<file path="src/rtl/jzjpcc_mmio_ports.sv">
// Memory-mapped 32-bit output/input port block with synchronised inputs and per-port change flags.
// Define JZJPCC_MMIO_IRQ_EN to add the irq mask register (word 2N+1) and the change interrupt.
module jzjpcc_mmio_ports #(
    parameter int unsigned NUM_PORTS   = 2,
    parameter logic [31:0] RESET_VALUE = 32'h0000_0000
) (
    input  logic                    clock,
    input  logic                    not_reset,
    input  logic [4:0]              address,
    input  logic [31:0]             writeData,
    input  logic [3:0]              byteWriteMask,
    input  logic                    writeEnable,
    input  logic                    readEnable,
    output logic [31:0]             readData,
    output logic [32*NUM_PORTS-1:0] portOut,
    input  logic [32*NUM_PORTS-1:0] portIn,
    output logic                    irq
);
    localparam int unsigned PW        = 32 * NUM_PORTS;
    localparam logic [4:0]  FLAG_ADDR = 5'(2 * NUM_PORTS);
`ifdef JZJPCC_MMIO_IRQ_EN
    localparam logic [4:0]  MASK_ADDR = 5'(2 * NUM_PORTS + 1);
`endif

    logic [PW-1:0]        port_out_q, port_out_d;
    logic [PW-1:0]        sync1_q, sync1_d;
    logic [PW-1:0]        sync2_q, sync2_d;
    logic [PW-1:0]        prev_q, prev_d;
    logic [NUM_PORTS-1:0] flag_q, flag_d;
    logic [NUM_PORTS-1:0] flag_set, flag_clr;
    logic [31:0]          read_data_q, read_data_d;
    logic [31:0]          rd_word;
`ifdef JZJPCC_MMIO_IRQ_EN
    logic [NUM_PORTS-1:0] mask_q, mask_d;
    logic                 irq_q, irq_d;
`endif

    // Register map decode, byte-masked writes, change detection and read capture.
    always_comb begin
        port_out_d  = port_out_q;
        read_data_d = read_data_q;
        sync1_d     = portIn;
        sync2_d     = sync1_q;
        prev_d      = sync2_q;
        flag_set    = '0;
        flag_clr    = '0;
        rd_word     = '0;
        for (int i = 0; i < NUM_PORTS; i++) begin
            if (address == 5'(i)) begin
                rd_word = port_out_q[32*i +: 32];
                if (writeEnable) begin
                    for (int b = 0; b < 4; b++) begin
                        if (byteWriteMask[b]) begin
                            port_out_d[32*i + 8*b +: 8] = writeData[8*b +: 8];
                        end
                    end
                end
            end
            if (address == 5'(NUM_PORTS + i)) begin
                rd_word = sync2_q[32*i +: 32];
            end
            flag_set[i] = (sync2_q[32*i +: 32] != prev_q[32*i +: 32]);
        end
        if (address == FLAG_ADDR) begin
            rd_word = 32'(flag_q);
            if (writeEnable && byteWriteMask[0]) begin
                flag_clr = writeData[NUM_PORTS-1:0];
            end
        end
        // A fresh change beats a same-cycle clear so no event is lost.
        flag_d = (flag_q & ~flag_clr) | flag_set;
`ifdef JZJPCC_MMIO_IRQ_EN
        mask_d = mask_q;
        if (address == MASK_ADDR) begin
            rd_word = 32'(mask_q);
            if (writeEnable && byteWriteMask[0]) begin
                mask_d = writeData[NUM_PORTS-1:0];
            end
        end
        irq_d = |(flag_q & mask_q);
`endif
        if (readEnable) begin
            read_data_d = rd_word;
        end
    end

    always_ff @(posedge clock or negedge not_reset) begin
        if (!not_reset) begin
            port_out_q  <= {NUM_PORTS{RESET_VALUE}};
            sync1_q     <= '0;
            sync2_q     <= '0;
            prev_q      <= '0;
            flag_q      <= '0;
            read_data_q <= '0;
        end else begin
            port_out_q  <= port_out_d;
            sync1_q     <= sync1_d;
            sync2_q     <= sync2_d;
            prev_q      <= prev_d;
            flag_q      <= flag_d;
            read_data_q <= read_data_d;
        end
    end

`ifdef JZJPCC_MMIO_IRQ_EN
    always_ff @(posedge clock or negedge not_reset) begin
        if (!not_reset) begin
            mask_q <= '0;
            irq_q  <= 1'b0;
        end else begin
            mask_q <= mask_d;
            irq_q  <= irq_d;
        end
    end

    assign irq = irq_q;
`else
    assign irq = 1'b0;
`endif

    assign readData = read_data_q;
    assign portOut  = port_out_q;

endmodule

</file>
<file path="config.mk">
export PLATFORM = asap7
export DESIGN_NAME = jzjpcc_mmio_ports
export DESIGN_NICKNAME = d
export VERILOG_FILES = /design/src/rtl/jzjpcc_mmio_ports.sv
export SDC_FILE = /design/constraint.sdc
export NUM_CORES = 1
export LEC_CHECK = 0
export ABC_AREA = 1
export BUFFER_PORTS_ARGS = -buffer_cell BUFx3_ASAP7_75t_R
export CORE_MARGIN = 0.5
export CORE_UTILIZATION = 38
export CORNER = BC
export DETAILED_ROUTE_END_ITERATION = 6
export PLACE_DENSITY = 0.58
export SYNTH_ARGS = -nofsm -noshare
export SYNTH_HDL_FRONTEND = slang
export SYNTH_SLANG_ARGS = --single-unit
</file>
<file path="constraint.sdc">
# times in ps, capacitances in fF
create_clock -name clock -period 169 [get_ports clock]
set_input_delay 16.9 -clock clock [delete_from_list [all_inputs] [get_ports clock]]
set_output_delay 16.9 -clock clock [all_outputs]
set_load 2 [all_outputs]
</file>
==> summary.txt, run 1 <==
Clocking
  • Clock root buffer: BUFx4
  • CTS tree: built
  • CTS clk-pin slew, worst paths: 12 ps
  • Clk buf depth: 3
  • CTS Sinks: 290
  • Worst-Skew Late Latency: 71 ps
  • CTS HTree Levels: 2
  • Total CTS buffers: 36

Die
  • Top-Level Pins: 206
  • Die area: around 500 µm²
  • Core area: between 400 and 500 µm²
  • Starting density of the core: between 30% and 40%
  • Die height: 22.3 µm
  • Row cnt: 78
  • Horiz. Die Dim: between 20 and 25 µm

Placement
  • DP HPWL: 2980 µm
  • Place WS: -12.9 ps
  • RePlAce Congestion: 0.562
  • Placed cell area: 208 µm²
  • PortBufs: around 200
  • Placed Cells: 1638

Finish
  • N_diodes: 0
  • Post-route cell area: 265 µm²
  • Fin cells: between 2000 and 2500
  • # fillers: 2309
  • Post-layout util: between 50 and 60%
  • Reg area: 110 µm²
  • Multi-input logic area: 48.7 µm²
  • Layout cell share with drive strength beyond 1: 48.3%
  • Area Overhead vs Synth: 53.9%
  • Final Net Count: between 2000 and 2500

Detailed routing
  • Antenna-violating nets left: 0
  • WL M4: 451 µm
  • 1st-iter DRT viols: 225
  • DR vias/cell: 5.83
  • DR DRC count: 0
  • Wire length on M2: 1600 µm
  • Vias post-DR: 13545
  • Initial DRT Pass Iterations: 4
  • Drt total wl: approximately 4400 µm
  • Wire per inst: 1.89 µm
  • M3 Wirelength: 2200 µm

Logic synthesis
  • Yosys reg bits: 290
  • Post-synth cell types: 25
  • Ys Warns: 1
  • Ys flop type: DFFASRHQNx1
  • Sequential share of the synthesized area: a little under two thirds
  • Syn avg cell area: 0.173 µm²
  • Post-Syn Instances: 992
  • Share of synthesized flip-flops with an asynchronous set or reset: between 90% and 100%
  • Post-Syn Area: 172 µm²

Hold path
  • HP Class: in2reg
  • Min-delay src: portIn[6]
  • Worst Hold Depth: 6

Setup path
  • CP required: 152 ps
  • Maximum fanout along the worst path: 2
  • CP max stage delay: approximately 44 ps
  • CP Launch Type: register
  • Kind of critical path: reg2out
  • R2r setup slk: 18 ps
  • Reg2Reg Depth: 7
  • Worst path cell trace: INVx1 > BUFx3
  • Worst r2r src: prev_d[56]
  • Worst Setup SP: portOut[50]
  • Critical path endpoint category: output port
  • Critical-path top delay cell: DFFASRHQNx1
  • Worst Path Arrival: 148 ps

Global routing
  • Largest net degree at the start of global routing: 76
  • Vias in the first global route: roughly 12000
  • GRT Residual Overflow: 0
  • Gr usage total: 10.2%
  • First-pass GRT wire length: 6320 µm

Timing
  • Pins Over Slew Limit: 0
  • Final worst slack: 4.42 ps
  • Least-Margin Pin Slew: 115 ps
  • Max Clk Rate: 6080 MHz
  • Final Hold Fails: 0
  • Setup Viol. Count Final: 0
  • Unrepaired setup endpoints after global routing: true
  • Period Utilization, post-route: 97.4%
  • Skew final: 3.84 ps
  • Tmin final: between 150 and 200 ps
  • Relative slew slack: 64.0%

Power
  • Worst VDD drop: 13.3 mV
  • P_leak: 133 nW
  • PD cells: 23000 nW/µm²

Flow run
  • Max Cap Violations: 0

Outcome
  • Status: finished clean
cell usage in the layout (no fill, tap or decap):
cell type	Yosys	final
DFFASRHQNx1	290	290
NAND3x1	1	1
NAND2x2	6	6
AOI22x1	40	40
AND3x1	35	34
NAND2x1	78	78
OA21x2	30	30
BUFx2	22	584
BUFx3	3	271
OR2x2	1	1
AO21x1	34	34
AOI21x1	34	34
TIELOx1	1	1
AND4x1	2	2
OAI21x1	2	2
AND2x2	4	4
BUFx4	0	5
INVx2	1	38
BUFx12	0	5
XNOR2x2	49	49
TIEHIx1	1	290
INVx1	245	208
NOR2x2	2	2
NOR2x1	76	76
BUFx24	0	2
AOI221x1	30	30
NOR3x1	1	1
AND3x2	0	1
BUFx8	0	41
BUFx6f	4	9
cells in the mapped netlist (all sizes together), types with 4 or more instances:
cell type / count / area, µm²
NAND2: 84 / 7.70
INV: 246 / 10.8
OA21: 30 / 3.06
AOI22: 40 / 5.83
AOI21: 34 / 3.97
DFFASRHQN: 290 / 110
AND2: 4 / 0.350
NOR2: 78 / 6.94
BUF: 29 / 2.45
AOI221: 30 / 6.12
AO21: 34 / 2.97
XNOR2: 49 / 7.86
AND3: 35 / 3.06
power breakdown:
part	internal (W)	switching, W	total, W
clock network	0.00144	0.000918	0.00235
registers	0.00226	0.0000997	0.00236
logic	0.000729	0.000647	0.00138
critical path: cells and delay by family, from the launching register on:
kind	cells	cell delay (ps)
flops	1	44
buf+inv	2	31
sequential cells by signal (all words and copies together), names as in the netlist:
register	flops
flag_q	2
sync1_q	64
readData	32
portOut	64
prev_q	64
prev_d	64
final cells by class:
type / instances / share of cell area (%)
Sequential cell: 290 / 41.6
Tap cell: 156 / 1.72
Inverter: 246 / 4.28
Timing Repair Buffer: 855 / 25.6
Tie cell: 291 / 4.81
Clock buffer: 62 / 3.65
Multi-Input combinational cell: 425 / 18.4
timing repair:
action	4_1_cts	5_1_grt
setup buffers	21	31
pin swaps	0	0
gates resized for setup	17	21
hold endpoints to repair	452	57
hold buffers	347	226
endpoints found under the setup margin	30	43
cloned	0	0
per-layer routing:
metal	track usage, %	up-vias	part of all wire (%)
M1	-	5047	-
M2	24.2	7524	36
M3	20.8	828	50
M4	2.87	146	10
M5	2.45	0	3.2
M6	0	0	0
M7	0	-	0
path summary, 6_finish.rpt:
path                               endpoint
max in group asynchronous       sync1_q[24]
worst min-delay path             sync1_q[6]
min in group asynchronous         prev_d[6]
worst max-delay path            portOut[50]
worst max register to register    flag_q[1]
worst min register to register   prev_d[18]
kinds of logic after synthesis:
group	share of synthesized area, %
other	0.0509
AOI/OAI and AO/OA	12.9
xor gates and xnor gates	4.57
buffers and inverters	7.69
and+or+nand+nor	10.9
DFF	63.9
through the flow:
step	TNS [ps]	hold slack [ps]	total power, W
floorplan	0	-0.00350	0.00295
global placement	-273	17.1	0.00335
detailed placement	-347	17.1	0.00335
CTS	-1.81	-38.3	0.00593
global route	-16.7	0.386	0.00627
finish	0	4.38	0.00609
(Power assumes the default switching activity.)
==> inputs of run 2 (changes only) <==
- clock period: 169 -> 200 ps (I/O delays scaled with it)
==> summary.txt, run 2 (synthesis gave the netlist of run 1 again) <==
Timing
  • Sum of negative setup slack: 0 ps (unchanged)
  • Period Utilization, post-route: 88.5%
  • Hold WS: 3.06 ps (-1.32 ps)
  • Final Hold Fails: 0 (unchanged)
  • Least-Margin Pin Slew: 134 ps (+18.7 ps)
  • Final worst slack: 23.0 ps (+18.6 ps)
  • Setup Viol. Count Final: 0 (unchanged)
  • Tmin final: between 150 and 200 ps
  • Unrepaired setup endpoints after global routing: false
  • Max Clk Rate: 5650 MHz
  • Skew final: 4.18 ps (+0.348 ps)
  • Pins Over Slew Limit: 0 (unchanged)
  • Relative slew slack: 58.2% (-5.8 points)

Die
  • Die area: 496 µm² (unchanged)
  • Row cnt: 78 (unchanged)
  • Horiz. Die Dim: 22.3 µm (unchanged)
  • Top-Level Pins: 206 (unchanged)
  • Starting density of the core: 38.5% (unchanged)
  • Core area: 447 µm² (unchanged)
  • Die height: 22.3 µm (unchanged)

Clocking
  • Worst-Skew Late Latency: 72 ps (about the same)
  • CTS tree: built
  • Total CTS buffers: 36 (unchanged)
  • CTS Sinks: 290 (unchanged)
  • Post-CTS Setup Bufs: 0 (-100%)
  • Clk buf depth: 3 (unchanged)
  • Cells resized by post-CTS repair: 0 (-17)
  • Clock root buffer: BUFx4
  • CTS HTree Levels: 2 (unchanged)
  • CTS clk-pin slew, worst paths: 12 ps (about the same)

Placement
  • PortBufs: 204 (unchanged)
  • RePlAce Congestion: 0.564 (+0.30%)
  • Place WS: 20.6 ps (+33.5 ps)
  • DP HPWL: 3010 µm (+0.77%)

Finish
  • Most common cell after layout, fill and taps aside: BUFx2
  • Final Net Count: 2144 (-4.9%)
  • Area Overhead vs Synth: 47.5%
  • # fillers: 2312 (+0.13%)
  • Post-layout util: 56.7% (-2.5 points)
  • Multi-input logic area: 48.7 µm² (unchanged)
  • Reg area: 110 µm² (unchanged)
  • N_diodes: 0 (unchanged)
  • Layout cell share with drive strength beyond 1: 43.7% (-4.6 points)
  • Commonest non-fill, non-tap cells in the layout: BUFx2, DFFASRHQNx1, TIEHIx1, INVx1, BUFx3

Power
  • P_leak: 122 nW (-8.1%)
  • PD cells: 19200 nW/µm² (-17%)
  • Worst VDD drop: 7.17 mV (-46%)

Global routing
  • Vias in the first global route: 11590 (-1.0%)
  • GRT Residual Overflow: 0 (unchanged)
  • Largest net degree at the start of global routing: 37 (-51%)
  • Gr usage total: 10.3% (+0.084 points)
  • First-pass GRT wire length: 6360 µm (+0.62%)

Setup path
  • CP Launch Type: register
  • Worst path cell trace: INVx1 > BUFx3
  • Number of buffers and inverters on the critical path: 2 (unchanged)
  • Kind of critical path: reg2out
  • Crit path max-delay family: flip-flops
  • Maximum fanout along the worst path: 2 (unchanged)
  • Critical path endpoint category: output port
  • Critical-path top delay cell: DFFASRHQNx1
  • CP max stage delay: 45 ps (+2 ps)
  • Worst Path Arrival: 157 ps (+9 ps)
  • CP required: 180 ps (+28 ps)

Detailed routing
  • Wire per inst: 1.97 µm (+4.3%)
  • Drt total wl: 4370 µm (-0.68%)
  • DR DRC count: 0 (unchanged)
  • 1st-iter DRT viols: 304 (+35%)
  • Initial DRT Pass Iterations: 4 (unchanged)
  • Antenna-violating nets left: 0 (unchanged)
  • DR vias/cell: 5.92 (+1.6%)
  • Vias post-DR: 13099 (-3.3%)

Flow run
  • Max Cap Violations: 0 (unchanged)

Outcome
  • Status: finished clean

Hold path
  • HP Class: in2reg
## run 2: cell count changes in the layout (fill, tap and decap cells not counted), sizes merged
| cell | change |
|---|---|
| INV | +1 |
| BUF | -113 |
## run 2: tightest hold or removal path, cell delays in order
cell	delay, ps
BUFx2	11
BUFx3	12
AND3x1	18
AOI21x1	10
NOR3x1	10
NAND2x1	6
## run 2: area by class of cell
cell class,count,area share [%]
Clock buffer,59,3.43
Clock inverter,1,0.0288
Inverter,246,4.25
Timing Repair Buffer,745,22.9
Multi-Input combinational cell,425,19.2
Tie cell,291,5.02
Sequential cell,290,43.4
Tap cell,156,1.79
## run 2: repair_timing
item | 4_1_cts | 5_1_grt
hold buffers | 341 | 177
hold endpoints to repair | 370 | 54
endpoints found under the setup margin | 0 | 0
## run 2: final timing paths
kind                                   from           to  slack (ps)  depth (start not counted)
min reg2reg                      sync1_q[0]    prev_d[0]          29                          1
max in group asynchronous         not_reset  portOut[37]         109                          6
max                             portOut[36]  portOut[36]          23                          2
min                        byteWriteMask[0]    flag_q[1]           3                          6
max reg2reg                      prev_d[11]    flag_q[0]          49                          8
min in group asynchronous         not_reset   prev_q[16]           6                          5
## run 2: routing by layer
layer | up-vias | share of wire, % | routed length, µm | track usage [%]
M5 | 0 | 3.0 | 129 | 2.04
M3 | 802 | 50 | 2170 | 20.8
M4 | 138 | 11 | 464 | 3.25
M7 | - | 0 | 0 | 0
M6 | 0 | 0 | 0 | 0
M2 | 7334 | 37 | 1600 | 24.7
M1 | 4825 | - | - | -
## run 2: power by group
group	total (W)	internal [W]	switching, W
clock	0.00184	0.00107	0.000762
combinational	0.00104	0.000520	0.000517
sequential	0.00199	0.00191	0.0000808
## run 2: per-stage QoR
stage          cells  instance area, µm²  total power (W)
6_report        2213                 254          0.00486
5_1_grt         2213                 254          0.00501
4_1_cts         2036                 241          0.00480
3_5_place_dp    1635                 207          0.00283
3_3_place_gp    1635                 207          0.00282
2_1_floorplan   1281                 185          0.00249
==> inputs of run 3 (changes only) <==
- clock period: 200 -> 210 ps (I/O delays scaled with it)
==> summary.txt, run 3 (synthesis gave the netlist of run 1 again) <==
Global routing
  • Vias in the first global route: 11596 (+0.052%)
  • M2 Use GR: 24.3% (-0.34 points)
  • First-pass GRT wire length: 6330 µm (-0.47%)
  • Gr usage total: 10.2% (-0.058 points)
  • GRT M3 Usage: 20.3% (-0.45 points)
  • GRT busiest layer: M2
  • Largest net degree at the start of global routing: 47 (+27%)
  • GRT Residual Overflow: 0 (unchanged)
  • GR M4 Demand/Resource: 3.18% (-0.077 points)

Finish
  • Commonest non-fill, non-tap cells in the layout: BUFx2, DFFASRHQNx1, TIEHIx1, INVx1, BUFx3
  • Post-layout util: 56.4% (-0.29 points)
  • Final Net Count: 2120 (-1.1%)
  • Most common cell after layout, fill and taps aside: BUFx2
  • N_diodes: 0 (unchanged)
  • Area Overhead vs Synth: 46.7%
  • Layout cell share with drive strength beyond 1: 43.1% (-0.64 points)

Timing
  • Least-Margin Pin Slew: 134 ps (+0.431 ps)
  • Max Clk Rate: 5710 MHz
  • Sum of negative setup slack: 0 ps (unchanged)
  • Setup Viol. Count Final: 0 (unchanged)
  • Final Hold Fails: 0 (unchanged)
  • Pins Over Slew Limit: 0 (unchanged)
  • Unrepaired setup endpoints after global routing: false
  • Skew final: 4.66 ps (+0.473 ps)
  • Tmin final: between 150 and 200 ps
  • Final worst slack: 34.9 ps (+11.9 ps)
  • Relative slew slack: 58.1% (-0.13 points)
  • Period Utilization, post-route: 83.4%

Setup path
  • R2r setup slk: 57 ps (+7 ps)
  • RR Endpoint: flag_q[0]
  • CP Launch Type: register
  • Critical path endpoint category: output port
  • Critical-path top delay cell: DFFASRHQNx1
  • CP max stage delay: 48 ps (+3 ps)
  • CP required: 189 ps (+9 ps)
  • Worst Setup SP: portOut[61]
  • Maximum fanout along the worst path: 2 (unchanged)
  • Kind of critical path: reg2out
  • Critical path destination: portOut[61]
  • Reg2Reg Depth: 8 (unchanged)
  • Worst Path Arrival: 154 ps (-3 ps)
  • Worst r2r src: prev_d[5]
  • Worst path cell trace: INVx1 > BUFx3

Detailed routing
  • DR vias/cell: 5.96 (+0.76%)
  • Antenna-violating nets left: 0 (unchanged)
  • Wire length on M2: 1570 µm (-2.1%)
  • Initial DRT Pass Iterations: 3 (-1)
  • WL M4: 469 µm (+1.1%)
  • Drt total wl: 4320 µm (-1.2%)
  • Wire per inst: 1.97 µm (-0.20%)
  • M3 Wirelength: 2130 µm (-1.9%)
  • 1st-iter DRT viols: 210 (-31%)
  • Vias post-DR: 13061 (-0.29%)
  • DR DRC count: 0 (unchanged)

Die
  • Horiz. Die Dim: 22.3 µm (unchanged)
  • Row cnt: 78 (unchanged)
  • Die area: 496 µm² (unchanged)
  • Top-Level Pins: 206 (unchanged)
  • Die height: 22.3 µm (unchanged)
  • Starting density of the core: 38.5% (unchanged)
  • Core area: 447 µm² (unchanged)

Hold path
  • HP Class: in2async

Placement
  • DP HPWL: 3010 µm (about the same)
  • PortBufs: 204 (unchanged)
  • RePlAce Congestion: 0.563 (-0.12%)
  • Place WS: 31.5 ps (+10.9 ps)

Power
  • Sw power: 0.00130 W (-4.4%)
  • Comb pwr share: 20.8% (-0.5 points)
  • PD cells: 18600 nW/µm² (-3.1%)
  • P_leak: 122 nW (-0.38%)
  • Clock share of power: 38.8% (+1.1 points)
  • Worst VDD drop: 7.83 mV (+9.3%)
  • Internal: 0.00339 W (-3.3%)
  • Switching Share: 27.7% (-0.23 points)
  • Reg power frac: 40.4% (-0.5 points)

Clocking
  • Clock root buffer: BUFx4
  • CTS tree: built
  • Worst-Skew Late Latency: 72 ps (about the same)
  • CTS clk-pin slew, worst paths: 13 ps (about the same)
  • Total CTS buffers: 35 (-2.8%)
  • CTS HTree Levels: 2 (unchanged)
  • CTS Sinks: 290 (unchanged)
  • Clk buf depth: 3 (unchanged)

Outcome
  • Status: finished clean

Flow run
  • Max Cap Violations: 0 (unchanged)
==> run 3: cell types whose count changed in the layout (fill, tap and decap cells not counted), sizes merged <==
| cell | delta |
|---|---|
| BUF | -23 |
==> run 3: what timing repair did <==
action                    CTS  global route
resized for setup           0             0
hold endpoints to repair  394            51
setup buffers               0             0
hold buffers              340           152
==> run 3: area by class of cell <==
type,instances,area (µm²)
fillers,2330,195
clock buffers,59,9.10
flip-flops and latches,290,110
well taps,156,4.55
inverters,246,10.8
tie cells,291,12.7
repair buffers,722,56.4
multi-input cells,425,48.7
clock inverters,1,0.0729
==> run 3: how the worst min path moves through the flow <==
stage,startpoint,end,slack (ps),cells after the start
3_5_place_dp,portIn[21],sync1_q[21],21,1
3_3_place_gp,portIn[21],sync1_q[21],21,1
6_report,not_reset,prev_d[5],1,5
5_1_grt,writeData[1],portOut[1],0.5,6
2_1_floorplan,not_reset,flag_q[0],4,0
4_1_cts,portIn[55],sync1_q[55],-34,3
==> run 3: through the flow <==
stage                     cells  hold WS, ps  instance area, µm²  total power [W]
after global routing       2190        0.536                 252          0.00483
after CTS                  2038        -33.9                 241          0.00465
final                      2190         1.34                 252          0.00469
after floorplan            1281         4.10                 185          0.00237
after global placement     1638         21.2                 207          0.00269
after detailed placement   1638         21.2                 207          0.00269
==> run 3: per-layer routing <==
layer  vias up  part of all wire (%)
M1        4778                     -
M2        7325                    36
M3         807                    49
M4         151                    11
M5           0                   3.4
M6           0                     0
M7           -                     0
==> run 3: power by group through the flow <==
stage,registers [W],logic (W),clock network [W]
3_5_place_dp,0.00193,0.000762,0
2_1_floorplan,0.00192,0.000456,0
5_1_grt,0.00190,0.00102,0.00191
4_1_cts,0.00190,0.000911,0.00184
3_3_place_gp,0.00193,0.000760,0
6_report,0.00189,0.000975,0.00182
==> run 3: critical path: cells and delay by family (launching register included) <==
| kind | cells | cell delay, ps |
|---|---|---|
| buffers and inverters | 2 | 33 |
| flip-flops | 1 | 48 |
